==> config.mk <==
export PLATFORM = asap7
export DESIGN_NAME = wb_write_queue
export DESIGN_NICKNAME = d
export VERILOG_FILES = /design/src/rtl/wb_write_queue.sv
export SDC_FILE = /design/constraint.sdc
export NUM_CORES = 1
export LEC_CHECK = 0
export BUFFER_PORTS_ARGS = -buffer_cell BUFx2_ASAP7_75t_R
export CORE_MARGIN = 1.5
export CORE_UTILIZATION = 45
export CORNER = BC
export DETAILED_ROUTE_END_ITERATION = 7
export GPL_ROUTABILITY_DRIVEN = 0
export HOLD_SLACK_MARGIN = 8.0
export PLACE_DENSITY = 0.66
export SLEW_MARGIN = 15
export SYNTH_ARGS = -nofsm -noshare
export SYNTH_HDL_FRONTEND = slang
export SYNTH_SLANG_ARGS = --single-unit
export TNS_END_PERCENT = 5
==> constraint.sdc <==
# times in ps, capacitances in fF
create_clock -name clk -period 390 [get_ports clk]
set_input_delay 19.5 -clock clk [delete_from_list [all_inputs] [get_ports clk]]
set_output_delay 19.5 -clock clk [all_outputs]
set_load 2 [all_outputs]
==> src/rtl/wb_write_queue.sv <==
// rtl/wb_write_queue.sv - register file write-back queue with read bypass
//
// Buffers register write-back requests and drains them one per cycle onto
// the register file write port. The two read ports see the youngest queued
// (or in-flight) write to their address instead of stale register contents.
//
// Ports:
//   clk, rst_n            clock, asynchronous active-low reset
//   req_valid/ready       write request handshake (ready = not full)
//   req_addr, req_data    destination register and data
//   flush                 discard all queued entries (highest priority)
//   rf_hold               register file port busy, drain stalls
//   wr, dirW, datoIn      registered register file write port
//   rd_addr1/2            register file read addresses
//   rf_data1/2            raw register file read data
//   byp_data1/2           read data with queued writes forwarded
//   count                 current occupancy
//   overflow              sticky, request seen while full
module wb_write_queue #(
    parameter int DEPTH        = 4,
    parameter int AW           = 5,
    parameter int DW           = 32,
    parameter int ZERO_DISCARD = 0,
    localparam int PW          = $clog2(DEPTH),
    localparam int CW          = PW + 1
) (
    input  logic          clk,
    input  logic          rst_n,
    input  logic          req_valid,
    output logic          req_ready,
    input  logic [AW-1:0] req_addr,
    input  logic [DW-1:0] req_data,
    input  logic          flush,
    input  logic          rf_hold,
    output logic          wr,
    output logic [AW-1:0] dirW,
    output logic [DW-1:0] datoIn,
    input  logic [AW-1:0] rd_addr1,
    input  logic [AW-1:0] rd_addr2,
    input  logic [DW-1:0] rf_data1,
    input  logic [DW-1:0] rf_data2,
    output logic [DW-1:0] byp_data1,
    output logic [DW-1:0] byp_data2,
    output logic [CW-1:0] count,
    output logic          overflow
);

    logic [AW-1:0]    addr_q [DEPTH];
    logic [DW-1:0]    data_q [DEPTH];
    logic [DEPTH-1:0] valid_q, valid_d;
    logic [PW-1:0]    wr_ptr_q, wr_ptr_d;
    logic [PW-1:0]    rd_ptr_q, rd_ptr_d;
    logic [CW-1:0]    count_q, count_d;
    logic             wr_q, wr_d;
    logic [AW-1:0]    dirw_q, dirw_d;
    logic [DW-1:0]    datoin_q, datoin_d;
    logic             overflow_q, overflow_d;

    logic full;
    logic empty;
    logic addr_is_zero;
    logic store;
    logic drain;

    assign full         = (count_q == CW'(DEPTH));
    assign empty        = (count_q == '0);
    assign addr_is_zero = (req_addr == '0);

    // A discarded address-0 request still completes its handshake; it
    // simply never occupies a slot.
    assign store = req_valid && !full && !flush &&
                   !((ZERO_DISCARD != 0) && addr_is_zero);
    assign drain = !empty && !rf_hold && !flush;

    always_comb begin
        wr_ptr_d   = wr_ptr_q;
        rd_ptr_d   = rd_ptr_q;
        count_d    = count_q;
        valid_d    = valid_q;
        wr_d       = 1'b0;
        dirw_d     = dirw_q;
        datoin_d   = datoin_q;
        overflow_d = overflow_q | (req_valid & full);

        if (flush) begin
            valid_d  = '0;
            rd_ptr_d = wr_ptr_q;
            count_d  = '0;
        end else begin
            if (drain) begin
                wr_d              = 1'b1;
                dirw_d            = addr_q[rd_ptr_q];
                datoin_d          = data_q[rd_ptr_q];
                valid_d[rd_ptr_q] = 1'b0;
                rd_ptr_d          = rd_ptr_q + 1'b1;
            end
            // rd and wr pointers only coincide when empty or full, so a
            // simultaneous store and drain never touch the same slot.
            if (store) begin
                valid_d[wr_ptr_q] = 1'b1;
                wr_ptr_d          = wr_ptr_q + 1'b1;
            end
            count_d = count_q + CW'(store) - CW'(drain);
        end
    end

    always_ff @(posedge clk or negedge rst_n) begin
        if (!rst_n) begin
            for (int i = 0; i < DEPTH; i++) begin
                addr_q[i] <= '0;
                data_q[i] <= '0;
            end
            valid_q    <= '0;
            wr_ptr_q   <= '0;
            rd_ptr_q   <= '0;
            count_q    <= '0;
            wr_q       <= 1'b0;
            dirw_q     <= '0;
            datoin_q   <= '0;
            overflow_q <= 1'b0;
        end else begin
            if (store) begin
                addr_q[wr_ptr_q] <= req_addr;
                data_q[wr_ptr_q] <= req_data;
            end
            valid_q    <= valid_d;
            wr_ptr_q   <= wr_ptr_d;
            rd_ptr_q   <= rd_ptr_d;
            count_q    <= count_d;
            wr_q       <= wr_d;
            dirw_q     <= dirw_d;
            datoin_q   <= datoin_d;
            overflow_q <= overflow_d;
        end
    end

    // Bypass search runs oldest to youngest so later matches override
    // earlier ones. The in-flight write is the oldest candidate: the
    // register file only holds its value from the following cycle on.
    always_comb begin
        byp_data1 = rf_data1;
        byp_data2 = rf_data2;
        if (wr_q && (dirw_q == rd_addr1)) byp_data1 = datoin_q;
        if (wr_q && (dirw_q == rd_addr2)) byp_data2 = datoin_q;
        for (int i = 0; i < DEPTH; i++) begin
            if (valid_q[rd_ptr_q + PW'(i)] && (addr_q[rd_ptr_q + PW'(i)] == rd_addr1))
                byp_data1 = data_q[rd_ptr_q + PW'(i)];
            if (valid_q[rd_ptr_q + PW'(i)] && (addr_q[rd_ptr_q + PW'(i)] == rd_addr2))
                byp_data2 = data_q[rd_ptr_q + PW'(i)];
        end
        if ((ZERO_DISCARD != 0) && (rd_addr1 == '0)) byp_data1 = rf_data1;
        if ((ZERO_DISCARD != 0) && (rd_addr2 == '0)) byp_data2 = rf_data2;
    end

    assign req_ready = !full;
    assign wr        = wr_q;
    assign dirW      = dirw_q;
    assign datoIn    = datoin_q;
    assign count     = count_q;
    assign overflow  = overflow_q;

endmodule

==> results of run 1 <==
## kinds of logic (layout without fill, tap and decap cells)
| logic type | count (synthesis) | count (layout) | synth area share (%) |
|---|---|---|---|
| compound gates | 879 | 879 | 36.8 |
| simple gates | 625 | 625 | 22.0 |
| buf+inv | 331 | 680 | 8.34 |
| flops | 198 | 198 | 29.6 |
| xor+xnor | 49 | 49 | 3.11 |
| fa+ha+maj | 1 | 1 | 0.0806 |
| other cells | 1 | 198 | 0.0173 |
## registers in the layout (all words and copies together), names as in the netlist
signal	flops
wr	1
wr_ptr_q	2
datoIn	32
valid_q	4
count	3
dirW	5
addr_q	20
rd_ptr_q	2
data_q	128
overflow	1
## stage by stage
stage	setup TNS (ps)	area [um2]
6_report	-900	303
5_1_grt	-1351	303
4_1_cts	-610	302
3_5_place_dp	0	275
3_3_place_gp	0	275
2_1_floorplan	0	262
## critical path: stages (launching register included)
cell         delay [ps]
DFFASRHQNx1          46
BUFx3                20
BUFx12f              17
BUFx6f               19
OA211x2              73
AO21x1               23
OR2x2                19
OA211x2              27
BUFx3                15
## final timing paths
kind,from,endpoint,cells past startpoint
worst max register to register,count[1],count[2],11
min in group asynchronous,rst_n,valid_q[3],5
max in group asynchronous,rst_n,datoIn[2],5
worst max-delay path,rd_ptr_q[1],byp_data2[14],8
worst min register to register,overflow,overflow,2
worst min-delay path,req_addr[4],addr_q[14],5
## what timing repair did
| action | CTS | global route |
|---|---|---|
| setup buffers | 20 | 3 |
| endpoints found under the hold margin | 204 | 2 |
| hold buffers | 186 | 1 |
| pin swaps | 29 | 13 |
| cloned | 10 | 2 |
| gates resized for setup | 87 | 16 |
| endpoints found under the setup margin | 64 | 64 |
## routing by layer
| layer | vias up | part of all wire, % |
|---|---|---|
| M1 | 8064 | - |
| M6 | 0 | 0.013 |
| M3 | 1860 | 42 |
| M5 | 2 | 2.4 |
| M2 | 12300 | 41 |
| M7 | - | 0 |
| M4 | 159 | 15 |
## power by group through the flow
stage               clock network (mW)  registers, mW  logic (mW)
floorplan                            0           1.64        4.20
global placement                     0           1.69        4.83
detailed placement                   0           1.69        4.87
CTS                              0.833           1.68        5.15
global route                     0.858           1.70        5.43
finish                           0.825           1.68        5.27
## final cells by class
cell class	instances	area share, %
multi-input cells	1554	52.0
flip-flops and latches	198	24.7
repair buffers	503	13.9
tie cells	198	2.85
inverters	145	2.14
clock buffers	21	2.02
well taps	174	1.67
clock inverters	11	0.740
## synthesized netlist by cell type (all sizes together) (7+ instances only)
| cell | n | area share, % |
|---|---|---|
| XNOR2 | 45 | 2.9 |
| NOR2 | 107 | 3.7 |
| OA211 | 189 | 8.7 |
| AOI21 | 44 | 2.0 |
| NAND2 | 308 | 11 |
| INV | 145 | 2.5 |
| AO221 | 33 | 1.9 |
| AND3 | 10 | 0.35 |
| OAI21 | 16 | 0.74 |
| OR4 | 7 | 0.28 |
| OA21 | 226 | 9.1 |
| OR3 | 21 | 0.73 |
| BUF | 186 | 5.8 |
| AO21 | 318 | 11 |
| OA22 | 30 | 1.7 |
| OR2 | 19 | 0.66 |
| AND2 | 135 | 4.7 |
| DFFASRHQN | 198 | 30 |
==> summary.md, run 1 <==
| Metric | Value |
|---|---|
| Status | `finished, violations left` |
| Violated checks | `setup timing` |
| Reg power frac | `a little over a fifth` |
| Gate power share | `67.8%` |
| Worst-margin pin slew | `242 ps` |
| Post-DR wirelength/cell | `~2.7 um` |
| Yosys reg bits | `198` |
| I/O pins | `223` |
| M2 Routed Length | `3100 um` |
| Synth unique cells | `40` |
| Avg Cell Area, Syn | `0.122 um2` |
| # DRC | `0` |
| Crit end category | `output port` |
| Internal power | `4.42 mW` |
| Largest net degree at the start of global routing | `~100` |
| Nets | `2,734` |
| Sequential Area | `75.1 um2` |
| M2 Usage GRT | `between 30% and 40%` |
| Max-slew violations | `0` |
| First-pass GRT wire length | `approximately 11,000 um` |
| DIE HEIGHT | `around 27 um` |
| Post-placement cell count | `2,550` |
| CTS tree | `built` |
| Setup slack, reg-to-reg | `71 ps` |
| ANT cells | `0` |
| M4 WL post-DR | `1110 um` |
| Fill cells | `3,036` |
| Initial core utilization | `45.5%` |
| DIE AREA | `just over 700 um2` |
| Seq/Total Area, Yosys | `roughly 30%` |
| Worst endpoint required time | `371 ps` |
| Async S/R FF share, synth | `between 90% and 100%` |
| Final WL | `around 7500 um` |
| CP startpoint kind | `register` |
| Initial detailed-routing violation count | `622` |
| Clock Skews | `6.72 ps` |
| Post-Layout Cell Count | `2,804` |
| Syn-to-layout area delta | `19.7%` |
| WL M3 | `3120 um` |
| Worst-skew pair later-pin latency | `64 ps` |
| CTS H-tree lvls | `4` |
| IO buf count | `around 220` |
| Leak | `179 nW` |
| MaxCap Viol Count | `0` |
| Area taken by multi-input logic gates | `158 um2` |
| Via/cell ratio | `between 7 and 8` |
| Antenna viol nets, final | `0` |
| Worst EP arrival | `around 390 ps` |
| Gr ovfl total | `0` |
| Highest Clock Rate | `2440 MHz` |
| Core Util, Final | `54.5%` |
| # rows | `a little under 90` |
| Hold crit path type | `input pin to register` |
| Final setup fails | `64` |
| Initial DRT Pass Iterations | `6` |
| Psw | `between 3 and 4 mW` |
| GR Util M3 | `20.8%` |
| Clk buf depth | `2` |
| Clk pwr share | `between 10% and 20%` |
| Slew HR | `24.4%` |
| Ys flop type | `DFFASRHQNx1` |
| Final Hold Fails | `0` |
| Final worst slack | `-20.6 ps` |
| P per Cell Area | `roughly 26,000 mW/mm2` |
| Worst-path clk slew | `roughly 14 ps` |
| Net Sw Frac | `43.2%` |
| Clk root buf | `BUFx8` |
| Grt M4 use | `4.45%` |
| Max VDD drop | `0.00823 V` |
| GRT Total Usage | `approximately 12%` |
| Commonest non-fill, non-tap cell in the layout | `BUFx2` |
| RSZ-0062 raised after global routing | `yes` |
| Vias in the first global route | `18,800` |
| Most frequent cells in the layout | `387 x BUFx2, 312 x AO21x1, 307 x NAND2x1, 226 x OA21x2` |
| Total CTS buffers | `17` |
| GRT busiest layer | `M2` |
| Yosys warning count | `1` |
| Pre-CTS WS | `about 28 ps` |
| Period minus WS final | `just over 400 ps` |
| Gate count of the mapped netlist | `2,084` |
| Core area | `557 um2` |
| Die Wd | `around 27 um` |
| Hold Slack | `between 10 and 15 ps` |
| Crit share post-route | `105%` |
| Hpwl dp | `5480 um` |
| Share of cells above drive strength 1 | `45.8%` |
| Synth Cell Area | `about 250 um2` |
| Total clock sinks | `~200` |
| WS Path Type | `register to output port` |
| Crit-path max FO | `100` |
| Total vias in the final route | `22,400` |
| Final Power | `7.78 mW` |
Note: power is estimated with default switching activity, not from simulation.
==> run 2, diff against run 1 <==
Settings changed: SKIP_LAST_GASP set to 1.
==> summary.md, run 2 (same netlist as run 1, synthesis figures left out) <==
| Metric | Value |
|---|---|
| Status | `finished, violations left` |
| DIE AREA | `approximately 710 um2` |
| RSZ-0062 raised after global routing | `yes` |
| Initial core utilization | `45.5%` |
| Total vias in the final route | `22,300` |
| Clock Skews | `7.74 ps` |
| Worst-path clk slew | `14 ps` |
| Die Wd | `approximately 27 um` |
| Core area | `557 um2` |
| Leak | `179 nW` |
| Buffers and inverters on the worst path | `4` |
| Total clock sinks | `198` |
| Vias in the first global route | `18,800` |
| Largest net degree at the start of global routing | `101` |
| Post-DR wirelength/cell | `2.68 um` |
| HP Start | `req_addr[4]` |
| Sequential Area | `roughly 75 um2` |
| Slowest cell on the critical path | `OA211x2` |
| Area taken by multi-input logic gates | `between 150 and 200 um2` |
| Violated checks | `setup timing` |
| Antenna viol nets, final | `0` |
| Worst-margin pin slew | `235 ps` |
| Post-placement cell count | `between 2,000 and 3,000` |
| Number of flip-flops in the largest register | `128` |
| Crit-path cells | `BUFx3, BUFx12f, BUFx6f, OA211x2, AO21x1, OR2x2, OA211x2, BUFx3` |
| ANT cells | `0` |
| Delay-heaviest family, CP | `compound AO/OA/AOI/OAI gates` |
| Max VDD drop | `0.00824 V` |
| Highest Clock Rate | `2440 MHz` |
| Hpwl dp | `5480 um` |
| # rows | `87` |
| CTS H-tree lvls | `4` |
| Worst endpoint required time | `371 ps` |
| Clk root buf | `BUFx8` |
| Initial detailed-routing violation count | `625` |
| Share of cells above drive strength 1 | `45.8%` |
| Gr ovfl total | `0` |
| Worst-skew pair later-pin latency | `65 ps` |
| Setup TNS | `-965 ps` |
| Nets | `2,734` |
| Hold Slack | `11.3 ps` |
| P per Cell Area | `roughly 26,000 mW/mm2` |
| Max-slew violations | `0` |
| Final worst slack | `-19.2 ps` |
| Period minus WS final | `409 ps` |
| DIE HEIGHT | `26.7 um` |
| Core Util, Final | `54.4%` |
| Final Power | `7.76 mW` |
| Post-Place Cell Area | `275 um2` |
| Pre-CTS WS | `28.4 ps` |
| R2R Path Start | `count[1]` |
| Commonest non-fill, non-tap cell in the layout | `BUFx2` |
| MaxCap Viol Count | `0` |
| Worst EP arrival | `390 ps` |
| Initial DRT Pass Iterations | `4` |
| Clk buf depth | `2` |
| CTS tree | `built` |
| Post-Layout Cell Count | `2,804` |
| Worst setup path start | `rd_ptr_q[1]` |
| Hold crit path type | `input pin to register` |
| WS Path Type | `register to output port` |
| Final Hold Fails | `0` |
| Syn-to-layout area delta | `19.6%` |
| I/O pins | `223` |
| Most flop-heavy register | `data_q` |
| Critical path's largest stage delay | `72 ps` |
| Final instance area | `between 300 and 400 um2` |
| Crit share post-route | `105%` |
| Slew HR | `26.7%` |
| Fill cells | `between 3,000 and 4,000` |
| CP startpoint kind | `register` |
| # DRC | `0` |
| Final WL | `between 7000 and 8000 um` |
| Crit-path max FO | `100` |
| GRT Total Usage | `12.3%` |
| Final setup fails | `64` |
| Crit end category | `output port` |
| Total CTS buffers | `17` |
| IO buf count | `222` |
| Via/cell ratio | `7.97` |
| First-pass GRT wire length | `11,000 um` |
| Most frequent cells in the layout | `395 x BUFx2, 313 x AO21x1, 306 x NAND2x1, 226 x OA21x2` |
run 2: cell type report:
| cell class | instances | area share [%] |
|---|---|---|
| Clock buffer | 21 | 2.02 |
| Clock inverter | 11 | 0.741 |
| Inverter | 145 | 2.15 |
| Multi-Input combinational cell | 1554 | 52.0 |
| Sequential cell | 198 | 24.8 |
| Tap cell | 174 | 1.67 |
| Tie cell | 198 | 2.86 |
| Timing Repair Buffer | 503 | 13.8 |
run 2: repair_timing:
action                                  in CTS  in global routing
hold endpoints to repair                   204                  2
cloned                                      10                  2
pin swaps                                   16                 10
gates resized for setup                     70                 20
setup buffers                               20                  3
hold buffers                               186                  1
endpoints found under the setup margin      64                 64
run 2: path summary, 6_finish.rpt:
| kind | endpoint | slack [ps] | cells after the start |
|---|---|---|---|
| max | byp_data2[14] | -19 | 8 |
| min | addr_q[9] | 11 | 5 |
| max reg2reg | count[2] | 71 | 11 |
| min reg2reg | overflow | 49 | 2 |
| max in group asynchronous | datoIn[2] | 297 | 5 |
| min in group asynchronous | valid_q[3] | 18 | 5 |
run 2: worst reg2reg max path, stage delays in order, from the launching register on:
cell	delay, ps
DFFASRHQNx1	55
AND2x2	22
AO21x1	32
OR2x2	25
INVx1	36
NAND2x1	33
AO21x1	16
INVx1	9
FAx1	20
XNOR2x2	25
XNOR2x2	25
NOR2x1	7
run 2: report_power, final:
| part | leakage [nW] | switching [mW] | internal, mW |
|---|---|---|---|
| sequential | 23.0 | 0.384 | 1.30 |
| clock | 7.10 | 0.350 | 0.474 |
| combinational | 149 | 2.62 | 2.64 |
| total | 179 | 3.35 | 4.41 |
run 2: routing by layer:
metal  track usage (%)  wire (um)  vias to the layer above
M2                33.2       3050                    12200
M5                2.33        188                        2
M3                20.8       3110                     1882
M6                   0          5                        0
M1                   -          -                     8063
M4                4.45       1160                      165
M7                   0          0                        -
==> run 3, diff against run 2 <==
Settings changed: CTS_BUF_LIST set to BUFx4_ASAP7_75t_R BUFx8_ASAP7_75t_R BUFx16f_ASAP7_75t_R.
==> summary.md, run 3 (same netlist as run 1, synthesis figures left out) <==
| Metric | Value |
|---|---|
| Slowest cell on the critical path | `OA211x2` |
| Most flop-heavy register | `data_q` |
| Number of flip-flops in the largest register | `128` |
| IO buf count | `between 200 and 250` |
| Final setup fails | `64` |
| Clk root buf | `BUFx8` |
| Worst-margin pin slew | `212 ps` |
| MaxCap Viol Count | `0` |
| P per Cell Area | `25,600 mW/mm2` |
| Worst-path clk slew | `15 ps` |
| First-pass GRT wire length | `11,000 um` |
| Total CTS buffers | `17` |
| Clock Skews | `8.66 ps` |
| Crit end category | `output port` |
| Core area | `557 um2` |
| Commonest non-fill, non-tap cell in the layout | `BUFx2` |
| # DRC | `0` |
| Total vias in the final route | `22,400` |
| Post-Layout Cell Count | `~2,800` |
| Delay-heaviest family, CP | `compound AO/OA/AOI/OAI gates` |
| Post-Place Cell Area | `275 um2` |
| Worst-skew pair later-pin latency | `65 ps` |
| Slew HR | `between 30% and 40%` |
| Syn-to-layout area delta | `19.9%` |
| Largest net degree at the start of global routing | `101` |
| WS Path Type | `register to output port` |
| Antenna viol nets, final | `0` |
| Via/cell ratio | `7.98` |
| Fill cells | `around 3,000` |
| Highest Clock Rate | `2420 MHz` |
| Worst endpoint required time | `371 ps` |
| Setup slack, reg-to-reg | `70 ps` |
| Worst setup path start | `rd_ptr_q[1]` |
| Gr ovfl total | `0` |
| Violated checks | `setup timing` |
| Post-placement cell count | `2,550` |
| Clk buf depth | `2` |
| # rows | `87` |
| Buffers and inverters on the worst path | `4` |
| Crit-path max FO | `100` |
| Max-slew violations | `0` |
| Crit-path cells | `BUFx3, BUFx12f, BUFx6f, OA211x2, AO21x1, OR2x2, OA211x2, BUFx3` |
| Share of cells above drive strength 1 | `45.9%` |
| Final WL | `7530 um` |
| Total clock sinks | `roughly 200` |
| Status | `finished, violations left` |
| R2R Path Start | `count[1]` |
| Initial detailed-routing violation count | `650` |
| Nets | `2,737` |
| Most frequent cells in the layout | `395 x BUFx2, 313 x AO21x1, 306 x NAND2x1, 226 x OA21x2` |
| Crit share post-route | `106%` |
| CTS tree | `built` |
| Die Wd | `26.7 um` |
| Crit path capture | `byp_data2[14]` |
| Post-DR wirelength/cell | `between 2 and 3 um` |
| Initial DRT Pass Iterations | `4` |
| Worst EP arrival | `394 ps` |
| Hold crit path type | `input pin to register` |
| ANT cells | `0` |
| Period minus WS final | `just over 400 ps` |
| CP startpoint kind | `register` |
| Worst reg2reg path depth | `11` |
| Final Hold Fails | `0` |
| GRT Total Usage | `12.3%` |
| Initial core utilization | `45.5%` |
| Vias in the first global route | `18,700` |
| Critical path's largest stage delay | `73 ps` |
| DIE AREA | `714 um2` |
| RSZ-0062 raised after global routing | `yes` |
| Reg-to-Reg End | `count[2]` |
| Hpwl dp | `between 5000 and 6000 um` |
| Final worst slack | `-23.7 ps` |
| Critical path depth in cells | `8` |
| DIE HEIGHT | `approximately 27 um` |
| Leak | `180 nW` |
| CTS H-tree lvls | `4` |
| Max VDD drop | `0.00819 V` |
| Final instance area | `304 um2` |
| I/O pins | `approximately 220` |
run 3: cell count changes in the layout (fill, tap and decap cells not counted), sizes merged:
| cell | before | now |
|---|---|---|
| INV | 151 | 153 |
| BUF | 524 | 525 |
run 3: through the flow:
step	worst slack, ps	utilization, %	total power [mW]	hold slack, ps	setup TNS [ps]
2_1_floorplan	83.9	-	5.84	2.60	0
3_5_place_dp	28.4	49.4	6.56	35.8	0
3_3_place_gp	31.7	49.4	6.51	35.1	0
5_1_grt	-26.5	54.6	7.98	9.04	-1497
4_1_cts	-12.6	54.2	7.62	8.32	-642
6_report	-23.7	54.6	7.77	10.2	-1004
run 3: per-layer routing:
metal  wire length, um  global-route usage, %
M2                3070                   33.2
M3                3140                   20.7
M4                1140                   4.37
M5                 183                   2.34
M6                   5                      0
M7                   0                      0
run 3: cell type report:
| cell class | count | area (um2) | area share (%) |
|---|---|---|---|
| clock buffers | 19 | 5.66 | 1.86 |
| clock inverters | 13 | 2.36 | 0.777 |
| inverters | 145 | 6.50 | 2.14 |
| multi-input cells | 1554 | 158 | 51.9 |
| flip-flops and latches | 198 | 75.1 | 24.7 |
| well taps | 174 | 5.07 | 1.67 |
| tie cells | 198 | 8.66 | 2.85 |
| repair buffers | 506 | 42.7 | 14.1 |
run 3: worst reg2reg max path, stage by stage, from the launching register on:
cell	delay (ps)
DFFASRHQNx1	54
AND2x2	22
AO21x1	32
OR2x2	25
INVx1	37
NAND2x1	34
AO21x1	16
INVx1	9
FAx1	20
XNOR2x2	25
XNOR2x2	25
NOR2x1	7
run 3: repair_timing:
item                                    4_1_cts  5_1_grt
hold endpoints to repair                    204        1
setup buffers                                20        7
hold buffers                                186        1
cloned                                       10        1
pin swaps                                    16       12
gates resized for setup                      70       27
endpoints found under the setup margin       64       64
run 3: how the worst min path moves through the flow:
stage / from / to / slack, ps / cells after the start
global route: req_addr[4] / addr_q[9] / 9 / 5
global placement: req_valid / overflow / 35 / 3
floorplan: rst_n / addr_q[0] / 3 / 0
detailed placement: req_valid / overflow / 36 / 3
finish: req_addr[4] / addr_q[14] / 10 / 5
CTS: req_addr[4] / addr_q[9] / 8 / 5
run 3: power by group:
group	leakage (nW)	internal [mW]	switching (mW)
Sequential	23.0	1.30	0.384
Combinational	151	2.66	2.63
Clock	6.71	0.442	0.352
